This design was run with modified .lib files in place of the original ASAP7 PDK's. Gate delays, capacitances and power were changed (see the excerpt below), so these are not the results of the original ASAP7. The PDK's .lef, .gds and wire RC files are unchanged.

==> config.mk <==
export PLATFORM = asap7
export DESIGN_NAME = instr_fetch_unit
export DESIGN_NICKNAME = d
export VERILOG_FILES = /design/src/rtl/fetch_pkg.sv /design/src/rtl/fetch_buffer.sv /design/src/rtl/instr_fetch_unit.sv
export SDC_FILE = /design/constraint.sdc
export NUM_CORES = 1
export LEC_CHECK = 0
export ABC_AREA = 0
export BC_NLDM_LIB_FILES = /design/modified/asap7sc7p5t_AO_RVT_FF_nldm_211120.lib /design/modified/asap7sc7p5t_INVBUF_RVT_FF_nldm_220122.lib /design/modified/asap7sc7p5t_OA_RVT_FF_nldm_211120.lib /design/modified/asap7sc7p5t_SIMPLE_RVT_FF_nldm_211120.lib /design/modified/asap7sc7p5t_SEQ_RVT_FF_nldm_220123.lib
export BUFFER_PORTS_ARGS = -buffer_cell BUFx2_ASAP7_75t_R
export CORE_ASPECT_RATIO = 0.9
export CORE_UTILIZATION = 30
export CORNER = BC
export DETAILED_ROUTE_END_ITERATION = 8
export HOLD_SLACK_MARGIN = 6.0
export PLACE_DENSITY = 0.53
export SLEW_MARGIN = 5
export SYNTH_ARGS = -nofsm -noshare
export SYNTH_HDL_FRONTEND = slang
export SYNTH_SLANG_ARGS = --single-unit
export TNS_END_PERCENT = 1
==> constraint.sdc <==
# times in ps, capacitances in fF
create_clock -name clock -period 830 [get_ports clock]
set_input_delay 0 -clock clock [delete_from_list [all_inputs] [get_ports clock]]
set_output_delay 0 -clock clock [all_outputs]
set_load 1 [all_outputs]
==> src/rtl/fetch_pkg.sv <==
// Shared types and constants for the instruction fetch stage.
package fetch_pkg;

  localparam int INSTR_W = 32;
  localparam int ROM_W   = 64;
  localparam logic [31:0] PC_STEP = 32'd4;

  typedef enum logic {
    IDLE   = 1'b0,
    ACCESS = 1'b1
  } fetch_state_e;

  typedef struct packed {
    logic [31:0]        pc;
    logic [INSTR_W-1:0] instr;
  } fetch_entry_t;

endpackage

==> src/rtl/fetch_buffer.sv <==
// Two-entry shift FIFO holding fetched {pc, instruction} pairs; head is always slot 0.
module fetch_buffer
  import fetch_pkg::*;
(
  input  logic         clock,
  input  logic         reset,
  input  logic         push,
  input  logic         pop,
  input  logic         flush,
  input  fetch_entry_t push_entry,
  output fetch_entry_t head,
  output logic         head_valid,
  output logic [1:0]   count
);

  fetch_entry_t slot0_q, slot0_d;
  fetch_entry_t slot1_q, slot1_d;
  logic [1:0]   count_q, count_d;

  // NOTE: every always_comb output gets a default first so no path leaves it unassigned (no latch).
  always_comb begin
    slot0_d = slot0_q;
    slot1_d = slot1_q;
    count_d = count_q;
    if (flush) begin
      count_d = 2'd0;
    end else begin
      unique case ({push, pop})
        2'b10: begin
          if (count_q == 2'd0) slot0_d = push_entry;
          else                 slot1_d = push_entry;
          count_d = count_q + 2'd1;
        end
        2'b01: begin
          slot0_d = slot1_q;
          count_d = count_q - 2'd1;
        end
        2'b11: begin
          if (count_q == 2'd1) begin
            slot0_d = push_entry;
          end else begin
            slot0_d = slot1_q;
            slot1_d = push_entry;
          end
        end
        default: ;
      endcase
    end
  end

  // NOTE: the two slots are reset as well, so the head outputs read zero rather than X after reset.
  always_ff @(posedge clock) begin
    if (reset) begin
      slot0_q <= '0;
      slot1_q <= '0;
      count_q <= 2'd0;
    end else begin
      // NOTE: non-blocking assignments keep every flop updating from pre-edge values.
      slot0_q <= slot0_d;
      slot1_q <= slot1_d;
      count_q <= count_d;
    end
  end

  assign head       = slot0_q;
  assign head_valid = (count_q != 2'd0);
  assign count      = count_q;

endmodule

==> src/rtl/instr_fetch_unit.sv <==
// Fetch stage: drives ROM address/strobes from the PC, captures words into the fetch buffer,
// and hands {pc, instruction} to decode over valid/ready with branch redirect and wait states.
module instr_fetch_unit
  import fetch_pkg::*;
#(
  parameter logic [31:0] RESET_PC    = 32'h0000_0000,
  parameter int          WAIT_CYCLES = 0,
  parameter int          BUF_DEPTH   = 2
) (
  input  logic               clock,
  input  logic               reset,
  input  logic               enable,
  output logic [31:0]        rom_address,
  output logic               rom_chip_select,
  output logic               rom_output_enable,
  input  logic [ROM_W-1:0]   rom_data,
  output logic               instr_valid,
  input  logic               instr_ready,
  output logic [INSTR_W-1:0] instruction,
  output logic [31:0]        instr_pc,
  input  logic               redirect,
  input  logic [31:0]        redirect_pc
);

  localparam logic [3:0] WAIT_LAST = 4'(WAIT_CYCLES);

  if (WAIT_CYCLES < 0 || WAIT_CYCLES > 15 || BUF_DEPTH != 2) begin : g_param_check
    $error("instr_fetch_unit: WAIT_CYCLES must be 0..15 and BUF_DEPTH must be 2");
  end

  fetch_state_e state_q, state_d;
  logic [3:0]   wait_q, wait_d;
  logic [31:0]  pc_q, pc_d;

  logic         push, pop, flush, capture;
  logic [1:0]   count, count_after;
  fetch_entry_t head;

  assign capture     = (state_q == ACCESS) && (wait_q == WAIT_LAST);
  assign pop         = instr_valid && instr_ready;
  // Occupancy once this cycle's capture has been pushed; decides whether to keep fetching.
  assign count_after = count + 2'd1 - {1'b0, pop};

  always_comb begin
    state_d = state_q;
    wait_d  = wait_q;
    pc_d    = pc_q;
    push    = 1'b0;
    flush   = 1'b0;
    if (redirect) begin
      flush   = 1'b1;
      pc_d    = {redirect_pc[31:2], 2'b00};
      state_d = IDLE;
      wait_d  = 4'd0;
    end else begin
      unique case (state_q)
        IDLE: begin
          if (enable && count < 2'd2) begin
            state_d = ACCESS;
            wait_d  = 4'd0;
          end
        end
        ACCESS: begin
          if (capture) begin
            push    = 1'b1;
            pc_d    = pc_q + PC_STEP;
            wait_d  = 4'd0;
            state_d = (enable && count_after < 2'd2) ? ACCESS : IDLE;
          end else begin
            wait_d = wait_q + 4'd1;
          end
        end
        default: state_d = IDLE;
      endcase
    end
  end

  always_ff @(posedge clock) begin
    if (reset) begin
      state_q <= IDLE;
      wait_q  <= 4'd0;
      pc_q    <= RESET_PC;
    end else begin
      state_q <= state_d;
      wait_q  <= wait_d;
      pc_q    <= pc_d;
    end
  end

  fetch_buffer u_buf (
    .clock      (clock),
    .reset      (reset),
    .push       (push),
    .pop        (pop),
    .flush      (flush),
    .push_entry ('{pc: pc_q, instr: rom_data[INSTR_W-1:0]}),
    .head       (head),
    .head_valid (instr_valid),
    .count      (count)
  );

  assign rom_address       = pc_q;
  assign rom_chip_select   = (state_q == ACCESS);
  assign rom_output_enable = (state_q == ACCESS);
  assign instruction       = head.instr;
  assign instr_pc          = head.pc;

  logic unused_bits;
  assign unused_bits = ^{rom_data[ROM_W-1:INSTR_W], redirect_pc[1:0]};

endmodule

==> asap7_excerpts/config.mk <==
# Some lines of asap7/config.mk
# The design's config.mk overrides what is set with ?=.
export DONT_USE_CELLS          = *x1p*_ASAP7* *xp*_ASAP7*
export DONT_USE_CELLS          += SDF* ICG*
export IO_PLACER_H             ?= M4
export IO_PLACER_V             ?= M5
export MIN_ROUTING_LAYER       ?= M2
export MIN_CLK_ROUTING_LAYER   ?= M4
export MAX_ROUTING_LAYER       ?= M7
==> asap7_excerpts/tech.lef <==
# Some lines of asap7/lef/asap7_tech_1x_201209.lef
LAYER M2
  TYPE ROUTING ;
  DIRECTION HORIZONTAL ;
  WIDTH 0.018 ;
  PITCH 0.045 0.036 ;
END M2
LAYER M3
  TYPE ROUTING ;
  DIRECTION VERTICAL ;
  PITCH 0.036 ;
  WIDTH 0.018 ;
END M3
LAYER M4
  TYPE ROUTING ;
  DIRECTION HORIZONTAL ;
  PITCH 0.048 ;
  WIDTH 0.024 ;
END M4
LAYER M5
  TYPE ROUTING ;
  DIRECTION VERTICAL ;
  PITCH 0.048 ;
  WIDTH 0.024 ;
END M5
LAYER M6
  TYPE ROUTING ;
  DIRECTION HORIZONTAL ;
  PITCH 0.064 ;
  WIDTH 0.032 ;
END M6
LAYER M7
  TYPE ROUTING ;
  DIRECTION VERTICAL ;
  PITCH 0.064 ;
  WIDTH 0.032 ;
  TYPE ROUTING ;
  DIRECTION VERTICAL ;
END M7
# Some lines of asap7/lef/asap7sc7p5t_28_R_1x_220121a.lef
SITE asap7sc7p5t
  CLASS CORE ;
  SIZE 0.054 BY 0.270 ;
END asap7sc7p5t
==> asap7_excerpts/setRC.tcl <==
# Some lines of asap7/setRC.tcl
# kohm/um and fF/um, for estimates until the routed wires are extracted.
set_layer_rc -layer M2 -resistance 4.62311E-02 -capacitance 1.84542E-01
set_layer_rc -layer M3 -resistance 3.63251E-02 -capacitance 1.53955E-01
set_layer_rc -layer M4 -resistance 2.03083E-02 -capacitance 1.89434E-01
set_layer_rc -layer M5 -resistance 1.93005E-02 -capacitance 1.71593E-01
set_layer_rc -layer M6 -resistance 1.18619E-02 -capacitance 1.76146E-01
set_layer_rc -layer M7 -resistance 1.25311E-02 -capacitance 1.47030E-01
set_wire_rc -signal -resistance 3.23151E-02 -capacitance 1.73323E-01
set_wire_rc -clock -resistance 5.13971E-02 -capacitance 1.44549E-01
==> asap7_excerpts/modified/cells.lib <==
/* Modified .lib (not the original ASAP7 values) */
/* An excerpt, not the whole library; the values are the modified ones that the flow read. It holds,
   for a selection of cell families, the type with the most total area after synthesis of the first
   run. Some cells of the worst setup path after synthesis of the first run are included. Some of
   that path's arcs have their delay table, with only the index points near the path's slews and
   loads. The other tables are samples, cut to their first index points. Units and nominal
   conditions, the same in each file, are given once. Other cells, attributes and tables are
   omitted. */
/* /design/modified/asap7sc7p5t_AO_RVT_FF_nldm_211120.lib (modified) */
library (asap7sc7p5t_AO_RVT_FF_nldm_211120) {
  delay_model : table_lookup;
  capacitive_load_unit (1,ff);
  leakage_power_unit : "1pW";
  time_unit : "1ps";
  voltage_unit : "1V";
  nom_voltage : 0.77;
  lu_table_template (delay_template_7x7_x1) {
    variable_1 : input_net_transition;
    variable_2 : total_output_net_capacitance;
  }
  cell (AOI211x1_ASAP7_75t_R) {
    area : 0.17496;
    leakage_power () {
      value : 39.5259;
    }
    pin (Y) {
      direction : output;
      function : "(!A1 * !B * !C) + (!A2 * !B * !C)";
      timing () {
        related_pin : "A1";
        timing_sense : negative_unate;
        timing_type : combinational;
        cell_rise (delay_template_7x7_x1) {
          index_1 ("5, 10");
          index_2 ("0.72, 1.44");
          values ( \
            "8.66399, 11.1439", \
            "9.60966, 12.1009" \
          );
        }
      }
    }
    pin (A1) {
      direction : input;
      capacitance : 1.04398;
    }
    pin (A2) {
      direction : input;
      capacitance : 1.13658;
    }
    pin (B) {
      direction : input;
      capacitance : 1.11158;
    }
    pin (C) {
      direction : input;
      capacitance : 1.20804;
    }
  }
}
/* /design/modified/asap7sc7p5t_INVBUF_RVT_FF_nldm_220122.lib (modified) */
library (asap7sc7p5t_INVBUF_RVT_FF_nldm_211120) {
  lu_table_template (delay_template_7x7_x1) {
    variable_1 : input_net_transition;
    variable_2 : total_output_net_capacitance;
  }
  cell (BUFx2_ASAP7_75t_R) {
    area : 0.0729;
    leakage_power () {
      value : 118.291;
    }
    pin (Y) {
      direction : output;
      function : "A";
      timing () {
        related_pin : "A";
        timing_sense : positive_unate;
        timing_type : combinational;
        cell_rise (delay_template_7x7_x1) {
          index_1 ("5, 10, 20");
          index_2 ("1.44, 2.88, 5.76");
          values ( \
            "18.4795, 21.81, 27.7155", \
            "20.7, 24.0219, 29.9311", \
            "24.6351, 27.9363, 33.8305" \
          );
        }
      }
    }
    pin (A) {
      direction : input;
      capacitance : 0.669369;
    }
  }
  cell (INVx1_ASAP7_75t_R) {
    area : 0.04374;
    leakage_power () {
      value : 28.0499;
    }
    pin (Y) {
      direction : output;
      function : "!A";
      timing () {
        related_pin : "A";
        timing_sense : negative_unate;
        timing_type : combinational;
        cell_rise (delay_template_7x7_x1) {
          index_1 ("5, 10");
          index_2 ("0.72, 1.44");
          values ( \
            "7.31025, 10.0899", \
            "9.39056, 12.4568" \
          );
        }
      }
    }
    pin (A) {
      direction : input;
      capacitance : 0.663205;
    }
  }
}
/* /design/modified/asap7sc7p5t_OA_RVT_FF_nldm_211120.lib (modified) */
library (asap7sc7p5t_OA_RVT_FF_nldm_211120) {
  lu_table_template (delay_template_7x7_x1) {
    variable_1 : input_net_transition;
    variable_2 : total_output_net_capacitance;
  }
  power_lut_template (power_template_7x7_x1) {
    variable_1 : input_transition_time;
    variable_2 : total_output_net_capacitance;
  }
  cell (OA211x2_ASAP7_75t_R) {
    area : 0.11664;
    leakage_power () {
      value : 128.548;
    }
    pin (Y) {
      direction : output;
      function : "(A1 * B * C) + (A2 * B * C)";
      timing () {
        related_pin : "A2";
        timing_sense : positive_unate;
        timing_type : combinational;
        cell_fall (delay_template_7x7_x1) {
          index_1 ("20, 40");
          index_2 ("1.44, 2.88, 5.76");
          values ( \
            "30.0769, 33.2255, 38.3125", \
            "36.4479, 39.5708, 44.6843" \
          );
        }
      }
      internal_power () {
        related_pin : "C";
        when : "(!A1 * A2 * B)";
        rise_power (power_template_7x7_x1) {
          index_1 ("5, 10, 20");
          index_2 ("1.44, 2.88, 5.76");
          values ( \
            "0.367644, 0.377255, 0.392048", \
            "0.364235, 0.37352, 0.388441", \
            "0.360003, 0.367848, 0.372423" \
          );
        }
      }
    }
    pin (A1) {
      direction : input;
      capacitance : 0.508696;
    }
    pin (A2) {
      direction : input;
      capacitance : 0.536194;
    }
    pin (B) {
      direction : input;
      capacitance : 0.410796;
    }
    pin (C) {
      direction : input;
      capacitance : 0.420425;
    }
  }
}
/* /design/modified/asap7sc7p5t_SIMPLE_RVT_FF_nldm_211120.lib (modified) */
library (asap7sc7p5t_SIMPLE_RVT_FF_nldm_250407) {
  lu_table_template (delay_template_7x7) {
    variable_1 : input_net_transition;
    variable_2 : total_output_net_capacitance;
  }
  power_lut_template (power_template_7x7) {
    variable_1 : input_transition_time;
    variable_2 : total_output_net_capacitance;
  }
  cell (AND3x1_ASAP7_75t_R) {
    area : 0.08748;
    cell_leakage_power : 68.9961;
    leakage_power () {
      value : 68.9961;
    }
    pin (Y) {
      direction : output;
      function : "(A * B * C)";
      timing () {
        related_pin : "A";
        timing_sense : positive_unate;
        timing_type : combinational;
        cell_rise (delay_template_7x7) {
          index_1 ("5, 10");
          index_2 ("0.72, 1.44, 2.88");
          values ( \
            "13.3086, 15.4715, 19.1649", \
            "14.3695, 16.5205, 20.2082" \
          );
        }
      }
    }
    pin (A) {
      direction : input;
      capacitance : 0.627189;
    }
    pin (B) {
      direction : input;
      capacitance : 0.587949;
    }
    pin (C) {
      direction : input;
      capacitance : 0.6196;
    }
  }
  cell (NAND2x1_ASAP7_75t_R) {
    area : 0.08748;
    cell_leakage_power : 48.9253;
    leakage_power () {
      value : 48.9253;
    }
    pin (Y) {
      direction : output;
      function : "(!A) + (!B)";
      timing () {
        related_pin : "A";
        timing_sense : negative_unate;
        timing_type : combinational;
        cell_rise (delay_template_7x7) {
          index_1 ("5, 10");
          index_2 ("0.72, 1.44");
          values ( \
            "8.99573, 11.3184", \
            "10.897, 13.2335" \
          );
        }
      }
      internal_power () {
        related_pin : "B";
        rise_power (power_template_7x7) {
          index_1 ("5, 10, 20");
          index_2 ("0.72, 1.44, 2.88");
          values ( \
            "0.31079, 0.339794, 0.366332", \
            "0.283459, 0.308623, 0.337892", \
            "0.273797, 0.288851, 0.309047" \
          );
        }
      }
    }
    pin (A) {
      direction : input;
      capacitance : 0.873974;
    }
    pin (B) {
      direction : input;
      capacitance : 0.875246;
    }
  }
  cell (NOR2x1_ASAP7_75t_R) {
    area : 0.08748;
    cell_leakage_power : 44.038;
    leakage_power () {
      value : 44.038;
    }
    pin (Y) {
      direction : output;
      function : "(!A * !B)";
      timing () {
        related_pin : "A";
        timing_sense : negative_unate;
        timing_type : combinational;
        cell_rise (delay_template_7x7) {
          index_1 ("5, 10, 20");
          index_2 ("0.72, 1.44");
          values ( \
            "7.07036, 9.03887", \
            "8.34035, 10.3717", \
            "9.97651, 12.3984" \
          );
        }
      }
    }
    pin (A) {
      direction : input;
      capacitance : 1.26375;
    }
    pin (B) {
      direction : input;
      capacitance : 1.28086;
    }
  }
  cell (OR3x1_ASAP7_75t_R) {
    area : 0.08748;
    cell_leakage_power : 56.7892;
    leakage_power () {
      value : 56.7892;
    }
    pin (Y) {
      direction : output;
      function : "(A) + (B) + (C)";
    }
    pin (A) {
      direction : input;
      capacitance : 0.640621;
    }
    pin (B) {
      direction : input;
      capacitance : 0.600923;
    }
    pin (C) {
      direction : input;
      capacitance : 0.633343;
    }
  }
  cell (OR3x2_ASAP7_75t_R) {
    area : 0.10206;
    pin (Y) {
      direction : output;
      function : "(A) + (B) + (C)";
      timing () {
        related_pin : "A";
        timing_sense : positive_unate;
        timing_type : combinational;
        cell_fall (delay_template_7x7) {
          index_1 ("10, 20, 40");
          index_2 ("1.44, 2.88");
          values ( \
            "33.5387, 37.6148", \
            "37.5295, 41.5969", \
            "45.1997, 49.3444" \
          );
        }
      }
    }
    pin (A) {
      direction : input;
      capacitance : 0.64148;
    }
    pin (B) {
      direction : input;
      capacitance : 0.600871;
    }
    pin (C) {
      direction : input;
      capacitance : 0.63054;
    }
  }
  cell (OR4x2_ASAP7_75t_R) {
    area : 0.11664;
    pin (Y) {
      direction : output;
      function : "(A) + (B) + (C) + (D)";
      timing () {
        related_pin : "B";
        timing_sense : positive_unate;
        timing_type : combinational;
        cell_fall (delay_template_7x7) {
          index_1 ("20, 40");
          index_2 ("1.44, 2.88, 5.76, 11.52");
          values ( \
            "46.1208, 50.6989, 58.0418, 70.0743", \
            "52.3279, 56.9234, 64.2475, 76.3287" \
          );
        }
      }
    }
    pin (A) {
      direction : input;
      capacitance : 0.643814;
    }
    pin (B) {
      direction : input;
      capacitance : 0.601691;
    }
    pin (C) {
      direction : input;
      capacitance : 0.599449;
    }
    pin (D) {
      direction : input;
      capacitance : 0.617121;
    }
  }
  cell (OR5x2_ASAP7_75t_R) {
    area : 0.13122;
    pin (Y) {
      direction : output;
      function : "(A) + (B) + (C) + (D) + (E)";
      timing () {
        related_pin : "D";
        timing_sense : positive_unate;
        timing_type : combinational;
        cell_fall (delay_template_7x7) {
          index_1 ("20, 40");
          index_2 ("2.88, 5.76");
          values ( \
            "62.2238, 70.2394", \
            "66.3142, 74.3277" \
          );
        }
      }
    }
    pin (A) {
      direction : input;
      capacitance : 0.555918;
    }
    pin (B) {
      direction : input;
      capacitance : 0.512092;
    }
    pin (C) {
      direction : input;
      capacitance : 0.510143;
    }
    pin (D) {
      direction : input;
      capacitance : 0.510021;
    }
    pin (E) {
      direction : input;
      capacitance : 0.551155;
    }
  }
  cell (TIELOx1_ASAP7_75t_R) {
    area : 0.04374;
    cell_leakage_power : 1.80223;
    leakage_power () {
      value : 1.80223;
    }
    pin (L) {
      direction : output;
      function : "0";
    }
  }
  cell (XNOR2x2_ASAP7_75t_R) {
    area : 0.16038;
    cell_leakage_power : 129.667;
    leakage_power () {
      value : 129.667;
    }
    pin (Y) {
      direction : output;
      function : "(A * B) + (!A * !B)";
      timing () {
        related_pin : "A";
        timing_sense : non_unate;
        timing_type : combinational;
        cell_rise (delay_template_7x7) {
          index_1 ("5, 10, 20");
          index_2 ("1.44, 2.88, 5.76");
          values ( \
            "29.4441, 32.6638, 38.4444", \
            "31.0848, 34.3122, 40.0869", \
            "33.9563, 37.1796, 42.9692" \
          );
        }
      }
    }
    pin (A) {
      direction : input;
      capacitance : 0.984838;
    }
    pin (B) {
      direction : input;
      capacitance : 0.923049;
    }
  }
}
/* /design/modified/asap7sc7p5t_SEQ_RVT_FF_nldm_220123.lib (modified) */
library (asap7sc7p5t_SEQ_RVT_FF_nldm_220123) {
  lu_table_template (delay_template_7x7) {
    variable_1 : input_net_transition;
    variable_2 : total_output_net_capacitance;
  }
  power_lut_template (passive_power_template_7x1) {
    variable_1 : input_transition_time;
  }
  cell (DFFHQNx1_ASAP7_75t_R) {
    area : 0.2916;
    leakage_power () {
      value : 171.796;
    }
    pin (QN) {
      direction : output;
      function : "IQN";
      timing () {
        related_pin : "CLK";
        timing_sense : non_unate;
        timing_type : rising_edge;
        cell_fall (delay_template_7x7) {
          index_1 ("5, 10");
          index_2 ("2.88, 5.76");
          values ( \
            "48.6316, 58.9978", \
            "50.4211, 60.7862" \
          );
        }
      }
    }
    pin (CLK) {
      direction : input;
      capacitance : 0.454149;
      internal_power () {
        when : "(!D * !QN)";
        fall_power (passive_power_template_7x1) {
          index_1 ("5, 10");
          values ( \
            "0.678842, 0.673363" \
          );
        }
      }
    }
    pin (D) {
      direction : input;
      capacitance : 0.540574;
    }
    ff (IQN,IQNN) {
      clocked_on : "CLK";
      next_state : "!D";
    }
  }
}
The following results are with the modified .lib, not the original.
# ---- Use of the excerpt's cells after synthesis of the first run
# cell count total_area_um2
set synth_cells_by_type {}
lappend synth_cells_by_type {DFFHQNx1 161 46.948}
lappend synth_cells_by_type {OA211x2 131 15.280}
lappend synth_cells_by_type {NAND2x1 106 9.273}
lappend synth_cells_by_type {BUFx2 80 5.832}
lappend synth_cells_by_type {INVx1 133 5.817}
lappend synth_cells_by_type {AOI211x1 30 5.249}
lappend synth_cells_by_type {OR3x1 54 4.724}
lappend synth_cells_by_type {AND3x1 28 2.449}
lappend synth_cells_by_type {XNOR2x2 9 1.443}
lappend synth_cells_by_type {NOR2x1 9 0.787}
lappend synth_cells_by_type {OR5x2 1 0.131}
lappend synth_cells_by_type {OR4x2 1 0.117}
lappend synth_cells_by_type {OR3x2 1 0.102}
lappend synth_cells_by_type {TIELOx1 1 0.044}
lappend synth_cells_by_type {{types not in the excerpt (16)} 192 19.129}
lappend synth_cells_by_type {total 937 117.325}

# ---- Cell delays on the worst setup path before layout of the first run
# OpenSTA, ideal clock, no wires.
dict set report synth_launch {
  path_type {reg-to-reg}
  launch_clock_arrival_ps 0.0
}
# cell pins edges in_slew_ps output_load_fF arc_delay_ps
set synth_path_arcs {}
lappend synth_path_arcs {DFFHQNx1 {CLK -> QN} {rise -> fall} 0.0 3.27 48.2}
lappend synth_path_arcs {OR5x2 {D -> Y} {fall -> fall} 31.1 4.52 69.0}
lappend synth_path_arcs {OR4x2 {B -> Y} {fall -> fall} 31.3 5.09 59.8}
lappend synth_path_arcs {OR5x1 {C -> Y} {fall -> fall} 30.8 3.17 60.8}
lappend synth_path_arcs {OA211x2 {A2 -> Y} {fall -> fall} 33.9 0.64 32.8}
lappend synth_path_arcs {OR3x2 {A -> Y} {fall -> fall} 10.4 0.54 31.2}
dict set report synth_path_end {
  arrival_ps 301.9
  required_time_ps 817.0
  slack_ps 515.1
}

The following results are with the modified .lib, not the original.
==> results.tsv, run 1 <==
stage	metric	value	unit
worst_setup_path	path_class	reg -> reg	
detailed_routing	routedWlPerCell	2.12	um
sta	hold_violations	0	
sta	min_period_over_period	0.588	
sta	period_minus_slack	488	ps
min_path	min_path_type	in -> reg	
cells_and_area	antenna_cells	0	
clocking	cts_tree	built	
power_and_ir_drop	cellPowerDensity	4090	nW/um^2
sta	fmax	2.05	GHz
place	dp_hpwl	1.93	mm
detailed_routing	drcViolationCount	0	
synthesis	synthesis.area	117	um^2
synthesis	yosysUniqueCellTypes	30	
die	die_h	20.8	um
die	dieArea	474	um^2
power_and_ir_drop	cellLeakagePower	109	nW
cells_and_area	final_cell_mix	BUFx2, DFFHQNx1, INVx1	
die	core-area	387	um^2
detailed_routing	dr.pass1.iters	4	
sta	rsz0062_at_grt	false	
cells_and_area	drive_above_1_share	0.547	
sta	drv_slew	0	
clocking	post_cts_resize_count	0	
synthesis	synth-seq-area-share	0.400	
cells_and_area	multiInputGateArea	58.5	um^2
detailed_routing	routed-wl-m3	1.49	mm
grt	grt_pass1_wl	4.86	mm
die	io_pins	200	
clocking	htreeDepth	4	
grt	overflow	0	
detailed_routing	dr_wl_m4	263	um
cells_and_area	final-seq-area	46.9	um^2
worst_setup_path	required	920	ps
sta	setup_viol	0	
sta	relSlewSlack	0.142	
detailed_routing	wl_m2	1.39	mm
clocking	cts_root_buffer	BUFx4	
worst_setup_path	cp.arrival	578	ps
worst_setup_path	rrSetupSlack	342	ps
outcome	outcome	completed	
clocking	ctsHoldBuffers	240	
synthesis	syn-instance-count	937	
clocking	cts-buffers-inserted	17	
clocking	cts_setup_buffers	0	
die	fp.dieW	22.8	um
min_path	min_path_cells	8	
die	start_util	0.303	
detailed_routing	drt_wl_total	3.24	mm
power_and_ir_drop	ir_drop	1430	uV
flow_run	drv_cap	0	
sta	worstMarginPinSlew	274	ps
worst_setup_path	cp_max_fo	63	
detailed_routing	vias_per_cell	6.79	
sta	finalClockSkew	6.63	ps
cells_and_area	final_common_cell	BUFx2	
detailed_routing	antenna_left	0	
detailed_routing	drtIter0Drc	248	
synthesis	yosysWarnings	1	
place	port_buffers	161	
worst_setup_path	crit_path_end_kind	register	
cells_and_area	area_growth_syn_to_layout	33.9	%
detailed_routing	dr_total_vias	10400	
cells_and_area	nFillCells	1959	
worst_setup_path	reg2regPathDepth	7	
sta	tns	0	ps
synthesis	synth_seq_cells	161	
synthesis	avgSynthCellArea	0.125	um^2
clocking	clk_latency	101	ps
grt	grt_pass1_vias	9434	
cells_and_area	finalNetCount	1480	
clocking	clk_path_buf_depth	2	
place	place.gp.congestion	0.548	
die	rows	69	
clocking	cts_sinks	161	
grt	grt.total_usage	0.0796	
grt	grt_max_degree	82	
cells_and_area	final_core_util	0.406	
clocking	clk_pin_slew_worst_paths	20	ps
worst_setup_path	startpoint_type	register	
sta	fin_hold_ws	8.66	ps
-- stage by stage --
stage	total power [W]	instance area, um^2	setup slack, ps	std cells
finish	0.000643	157	342	1530
global route	0.000663	157	323	1530
CTS	0.000639	150	364	1438
detailed placement	0.000388	128	373	1166
global placement	0.000388	128	376	1164
floorplan	0.000364	117	515	940
-- report_power, final --
part           switching [W]  total, W  leakage, nW  internal, W
Sequential        0.00000941  0.000291         30.1     0.000282
Clock               0.000123  0.000237         5.18     0.000113
Combinational      0.0000459  0.000115         74.1    0.0000692
Total               0.000179  0.000643          109     0.000464
-- critical path: stages, from the launching register on --
cell and delay [ps]:
DFFHQNx1 70, INVx2 40, AND4x1 24, BUFx3 86, NOR2x2 131, OA211x2 66, AOI211x1 11, BUFx2 25
-- area by class of cell --
type	instances	share of cell area
tie cells	4	0.00111
inverters	134	0.0376
flip-flops and latches	161	0.299
well taps	138	0.0256
multi-input cells	558	0.372
clock inverters	15	0.00816
repair buffers	503	0.235
clock buffers	17	0.0214
-- synthesized netlist by cell type --
master,instances,share of area
AND2x2,13,0.0097
AND3x1,28,0.021
AND4x1,6,0.0052
AND5x1,2,0.0020
AO211x2,1,0.0020
AO21x1,51,0.038
AO32x1,9,0.0089
AOI211x1,30,0.045
AOI21x1,6,0.0060
BUFx2,80,0.050
BUFx3,3,0.0022
DFFHQNx1,161,0.40
INVx1,133,0.050
INVx2,1,0.00050
NAND2x1,106,0.079
NOR2x1,9,0.0067
NOR3x1,1,0.0014
OA211x2,131,0.13
OA21x2,50,0.043
OAI21x1,13,0.013
OR2x2,13,0.0097
OR2x4,1,0.00099
OR3x1,54,0.040
OR3x2,1,0.00087
OR4x1,15,0.013
OR4x2,1,0.00099
OR5x1,7,0.0070
OR5x2,1,0.0011
TIELOx1,1,0.00037
XNOR2x2,9,0.012
-- cells by family (layout without fill, tap and decap cells) --
family,after synthesis,count (layout),share of synthesized area
xor gates and xnor gates,9,9,0.0123
buffers and inverters,217,669,0.102
DFF,161,161,0.400
and+or+nand+nor,258,258,0.199
other,1,4,0.000373
AOI/OAI and AO/OA,291,291,0.286
-- routing by layer --
| layer | up-vias | part of all wire | global-route usage |
|---|---|---|---|
| M4 | 121 | 0.081 | 0.0257 |
| M3 | 542 | 0.46 | 0.149 |
| M5 | 0 | 0.031 | 0.0219 |
| M1 | 4113 | - | - |
| M6 | 0 | 0 | 0 |
| M7 | - | 0 | 0 |
| M2 | 5617 | 0.43 | 0.192 |
-- registers in the layout, summed over array words and instances (netlist names) --
name,flops
rom_chip_select,1
rom_address,30
u_buf.slot1_q,62
wait_q,4
u_buf.head,62
u_buf.count,2
-- path summary, 6_finish.rpt --
check                        from             end
setup / recovery  rom_chip_select  u_buf.head[34]
hold / removal     redirect_pc[4]  rom_address[4]
setup reg to reg  rom_chip_select  u_buf.head[34]
hold reg to reg    u_buf.head[45]  u_buf.head[45]
Power figures use the tool's default switching activity.
==> run 2, diff against run 1 <==
Settings changed: ABC_AREA 0 to 1, PLACE_DENSITY 0.53 to 0.54.
Clock period 830 ps to 430 ps, I/O delays scaled along.
The following results are with the modified .lib, not the original.
==> results.tsv, run 2 <==
stage	metric	value	unit
die	fp.dieW	24.2	um
clocking	clk_latency	97	ps
sta	setup_viol	0	
synthesis	yosys-top-cells-area	DFFHQNx1, OAI21x1, NOR2x1	
flow_run	drv_cap	0	
sta	min_period_over_period	0.805	
grt	overflow	0	
grt	grt.total_usage	0.0790	
clocking	cts_setup_buffers	0	
cells_and_area	drive_above_1_share	0.443	
detailed_routing	vias_per_cell	6.57	
die	die_h	22.0	um
detailed_routing	drt_wl_total	3.46	mm
detailed_routing	drcViolationCount	0	
place	dp_hpwl	2.20	mm
worst_setup_path	crit_path_frequent_cell	BUFx2	
cells_and_area	final_core_util	0.397	
synthesis	netlist_top_cells_count	INVx1, DFFHQNx1, OAI21x1	
sta	relSlewSlack	0.197	
die	core-area	436	um^2
synthesis	yosysWarnings	1	
worst_setup_path	path_class	reg -> reg	
clocking	post_cts_resize_count	0	
clocking	cts_root_buffer	BUFx8	
sta	fmax	2.89	GHz
synthesis	yosysUniqueCellTypes	28	
cells_and_area	finalNetCount	1634	
place	dpl.cell_count	1340	
synthesis	synthArstFlopShare	0	
cells_and_area	final_cell_mix	BUFx2, INVx1, DFFHQNx1	
synthesis	synth_flop_cell	DFFHQNx1	
power_and_ir_drop	power	0.00138	W
synthesis	synthesis.area	133	um^2
synthesis	synth-seq-area-share	0.354	
place	place.gp.congestion	0.554	
cells_and_area	antenna_cells	0	
die	io_pins	200	
clocking	cts_tree	built	
sta	tns	0	ps
synthesis	synth_top_area_share	0.354	
min_path	min_path_type	in -> reg	
grt	grt_max_degree	63	
sta	period_minus_slack	346	ps
detailed_routing	routedWlPerCell	2.04	um
clocking	cts_sinks	161	
detailed_routing	dr_total_vias	11100	
clocking	clk_pin_slew_worst_paths	16	ps
clocking	htreeDepth	4	
sta	final.setup.worst_slack	84.0	ps
worst_setup_path	cp.arrival	429	ps
power_and_ir_drop	cellLeakagePower	123	nW
die	dieArea	531	um^2
clocking	cts-buffers-inserted	17	
detailed_routing	drtIter0Drc	202	
worst_setup_path	cp_slowest_cell	NOR2x1	
place	dp_slack	93.1	ps
worst_setup_path	required	513	ps
synthesis	yosysTopAreaCell	DFFHQNx1	
synthesis	yosysMostFrequentCell	INVx1	
detailed_routing	antenna_left	0	
detailed_routing	dr.pass1.iters	4	
sta	rsz0062_at_grt	false	
worst_setup_path	cp_max_fo	19	
worst_setup_path	max_stage_delay	64	ps
cells_and_area	fin_cells	1692	
die	rows	73	
sta	finalClockSkew	7.91	ps
synthesis	avgSynthCellArea	0.121	um^2
worst_setup_path	crit_buf_inv	5	
synthesis	synth_seq_cells	161	
outcome	outcome	completed	
grt	grt_pass1_vias	10300	
place	port_buffers	161	
grt	grt_pass1_wl	5.28	mm
sta	worstMarginPinSlew	257	ps
worst_setup_path	cp_top_family	buffers and inverters	
power_and_ir_drop	cellPowerDensity	7990	nW/um^2
worst_setup_path	crit_chain	INVx4 > AND3x1 > NOR2x1 > INVx1 > OA21x2 > BUFx2 > OAI21x1 > BUFx2 > AOI21x1 > BUFx2	
die	start_util	0.304	
cells_and_area	final_common_cell	BUFx2	
cells_and_area	area_growth_syn_to_layout	30.5	%
worst_setup_path	startpoint_type	register	
worst_setup_path	crit_path_end_kind	register	
cells_and_area	nFillCells	2222	
power_and_ir_drop	ir_drop	2750	uV
sta	drv_slew	0	
clocking	clk_path_buf_depth	2	
sta	hold_violations	0	
synthesis	syn-instance-count	1099	
run 2: cell count changes in the layout (fill, tap and decap cells not counted), sizes merged, moves of 16 or more:
cell,previous run,this run
AND2,13,56
AOI21,6,92
AOI211,30,0
INV,149,186
NAND2,106,60
NOR2,9,134
OA21,50,24
OA211,131,64
OAI21,13,139
OR3,55,0
OR4,16,0
run 2: cell families after synthesis:
group,synth area share
flops,0.354
compound gates,0.337
simple gates,0.189
xor+xnor,0.00483
buf+inv,0.115
other cells,0.000330
run 2: where the power goes:
group	internal [W]	switching [W]	total, W	leakage [nW]
Clock	0.000353	0.000261	0.000613	8.28
Combinational	0.000105	0.000114	0.000219	84.9
Sequential	0.000537	0.0000137	0.000551	30.2
Total	0.000995	0.000389	0.00138	123
run 2: layer usage:
metal,GRT usage,wire length [um],vias to the layer above
M1,-,-,4431
M2,0.182,1450,6074
M3,0.156,1660,485
M4,0.0255,239,123
M5,0.0223,114,0
M6,0,0,0
M7,0,0,-
run 2: cell type report:
class | count | area (um^2) | area share
clock buffers | 20 | 5.66 | 0.0327
clock inverters | 12 | 0.948 | 0.00547
inverters | 174 | 7.76 | 0.0448
multi-input cells | 678 | 70.5 | 0.407
flip-flops and latches | 161 | 46.9 | 0.271
well taps | 146 | 4.26 | 0.0246
tie cells | 4 | 0.175 | 0.00101
repair buffers | 497 | 36.9 | 0.213
run 2: worst paths after layout:
check | startpoint | to | slack [ps] | depth (start not counted)
worst max-delay path | rom_chip_select | rom_address[24] | 84 | 10
worst min-delay path | reset | rom_address[23] | 5 | 5
worst max register to register | rom_chip_select | rom_address[24] | 84 | 10
worst min register to register | u_buf.head[60] | u_buf.head[60] | 53 | 3
run 2: worst reg2reg max path: cells and delay by family, from the launching register on:
kind	cells	stage delay, ps
flip-flops	1	50
AND/OR/NAND/NOR	2	102
buffers and inverters	5	139
AO/OA/AOI/OAI	3	44
run 2: repair_timing:
action                                  4_1_cts  5_1_grt
endpoints found under the setup margin        0        0
hold endpoints to repair                    121       52
hold buffers                                277       43
run 2: through the flow:
step | cell area, um^2 | hold slack (ps)
2_1_floorplan | 133 | 1.21
3_5_place_dp | 143 | 21.0
3_3_place_gp | 143 | 21.1
4_1_cts | 170 | -52.3
5_1_grt | 173 | 6.40
6_report | 173 | 5.18
==> run 3, diff against run 2 <==
Clock period 430 ps to 290 ps, I/O delays scaled along.
The following results are with the modified .lib, not the original.
==> results.tsv, run 3 (synthesis gave the netlist of run 2 again) <==
stage	metric	value	unit
outcome	outcome	completed	
clocking	clk_pin_slew_worst_paths	16	ps
sta	drv_slew	0	
place	dp_slack	21.4	ps
worst_setup_path	crit_path_end_kind	register	
worst_setup_path	cp.arrival	380	ps
worst_setup_path	cp_slowest_cell	DFFHQNx1	
detailed_routing	drtIter0Drc	215	
detailed_routing	dr_total_vias	11100	
worst_setup_path	reg2regPathDepth	8	
power_and_ir_drop	p_seq_frac	0.399	
cells_and_area	fin_cells	1709	
sta	min_period_over_period	0.996	
die	fp.dieW	24.2	um
detailed_routing	routedWlPerCell	2.04	um
sta	tns	0	ps
place	port_buffers	161	
worst_setup_path	required	381	ps
power_and_ir_drop	power	0.00205	W
cells_and_area	antenna_cells	0	
clocking	cts-buffers-inserted	17	
worst_setup_path	max_stage_delay	51	ps
grt	grt_pass1_wl	5.39	mm
clocking	cts_sinks	161	
power_and_ir_drop	clkPwrFrac	0.441	
worst_setup_path	crit_end	rom_address[6]	
die	io_pins	200	
clocking	post_cts_resize_count	0	
sta	finalClockSkew	11.0	ps
worst_setup_path	rrSetupSlack	1	ps
power_and_ir_drop	p_sw	0.000577	W
detailed_routing	vias_per_cell	6.52	
worst_setup_path	r2r_start	rom_chip_select	
min_path	min_path_type	in -> reg	
grt	overflow	0	
worst_setup_path	cp_top_family	buffers and inverters	
clocking	clk_path_buf_depth	2	
sta	hold_violations	0	
detailed_routing	drcViolationCount	0	
die	start_util	0.304	
cells_and_area	finalNetCount	1651	
worst_setup_path	cp_max_fo	9	
power_and_ir_drop	cellLeakagePower	127	nW
die	die_h	22.0	um
power_and_ir_drop	cellInternalPower	0.00147	W
sta	fmax	3.46	GHz
sta	relSlewSlack	0.343	
detailed_routing	drt_wl_total	3.48	mm
sta	worstMarginPinSlew	210	ps
grt	grt_pass1_vias	10400	
place	dp_hpwl	2.28	mm
power_and_ir_drop	swShare	0.282	
detailed_routing	antenna_left	0	
clocking	clk_latency	99	ps
die	rows	73	
worst_setup_path	worst-path-stages	8	
cells_and_area	nFillCells	2167	
power_and_ir_drop	ir_drop	3860	uV
cells_and_area	final_common_cell	BUFx2	
die	core-area	436	um^2
worst_setup_path	crit_buf_inv	4	
worst_setup_path	crit_path_frequent_cell	BUFx2	
sta	period_minus_slack	289	ps
cells_and_area	drive_above_1_share	0.449	
worst_setup_path	startpoint	rom_chip_select	
detailed_routing	dr.pass1.iters	4	
worst_setup_path	r2r_end	rom_address[6]	
sta	final.setup.worst_slack	1.07	ps
sta	rsz0062_at_grt	true	
clocking	cts_root_buffer	BUFx8	
sta	setup_viol	0	
clocking	htreeDepth	4	
flow_run	drv_cap	0	
worst_setup_path	crit_chain	INVx4 > AND3x1 > NOR2x1 > BUFx3 > AO22x1 > BUFx2 > OA21x2 > BUFx2	
grt	grt_max_degree	48	
power_and_ir_drop	cellPowerDensity	11700	nW/um^2
die	dieArea	531	um^2
cells_and_area	final_cell_mix	BUFx2, INVx1, DFFHQNx1	
power_and_ir_drop	combPwrFrac	0.159	
worst_setup_path	startpoint_type	register	
place	dpl.cell_count	1357	
cells_and_area	area_growth_syn_to_layout	31.9	%
clocking	cts_tree	built	
place	place.gp.congestion	0.554	
worst_setup_path	path_class	reg -> reg	
grt	grt.total_usage	0.0800	
## run 3: tightest hold or removal path: cells and delay by family
kind,cells,cell delay [ps]
AO/OA/AOI/OAI,2,31
buffers and inverters,5,88
## run 3: layer usage
metal / vias up / wire length, um / track usage / part of all wire
M7: - / 0 / 0 / 0
M6: 0 / 0 / 0 / 0
M5: 0 / 119 / 0.0212 / 0.034
M4: 133 / 263 / 0.0266 / 0.075
M3: 574 / 1660 / 0.158 / 0.48
M2: 5974 / 1440 / 0.184 / 0.41
M1: 4465 / - / - / -
## run 3: final cells by class
cell class	count	area [um^2]	area share
inverter	174	7.76	0.0443
clock inverter	13	1.01	0.00575
timing repair buffer	514	38.8	0.222
clock buffer	19	5.54	0.0317
multi-input combinational	678	70.5	0.403
sequential	161	46.9	0.268
tie	4	0.175	0.00100
tap	146	4.26	0.0243
## run 3: worst min-delay path by stage
stage | from | endpoint | slack (ps) | cells after the start
after floorplan | redirect_pc[11] | rom_address[11] | 1 | 2
after global placement | redirect_pc[18] | rom_address[18] | 21 | 3
after detailed placement | redirect_pc[18] | rom_address[18] | 21 | 3
after CTS | redirect_pc[21] | rom_address[21] | -44 | 5
after global routing | redirect_pc[14] | rom_address[14] | 6 | 7
final | redirect_pc[14] | rom_address[14] | 8 | 7
## run 3: power groups by stage
stage / sequential, W / combinational [W] / clock, W
global route: 0.000817 / 0.000342 / 0.000942
global placement: 0.000845 / 0.000246 / 0
detailed placement: 0.000845 / 0.000246 / 0
CTS: 0.000817 / 0.000315 / 0.000913
floorplan: 0.000841 / 0.000189 / 0
finish: 0.000817 / 0.000326 / 0.000903
## run 3: stage by stage
step	cell area, um^2	hold WS, ps	utilization
finish	175	7.72	0.401
global route	175	6.10	0.401
CTS	172	-44.1	0.394
detailed placement	145	20.7	0.333
global placement	145	20.8	0.333
floorplan	133	1.21	-
## run 3: timing repair
action | 4_1_cts | 5_1_grt
setup endpoints to repair | 0 | 10
hold buffers | 280 | 40
hold endpoints to repair | 147 | 23
setup buffers | 0 | 0
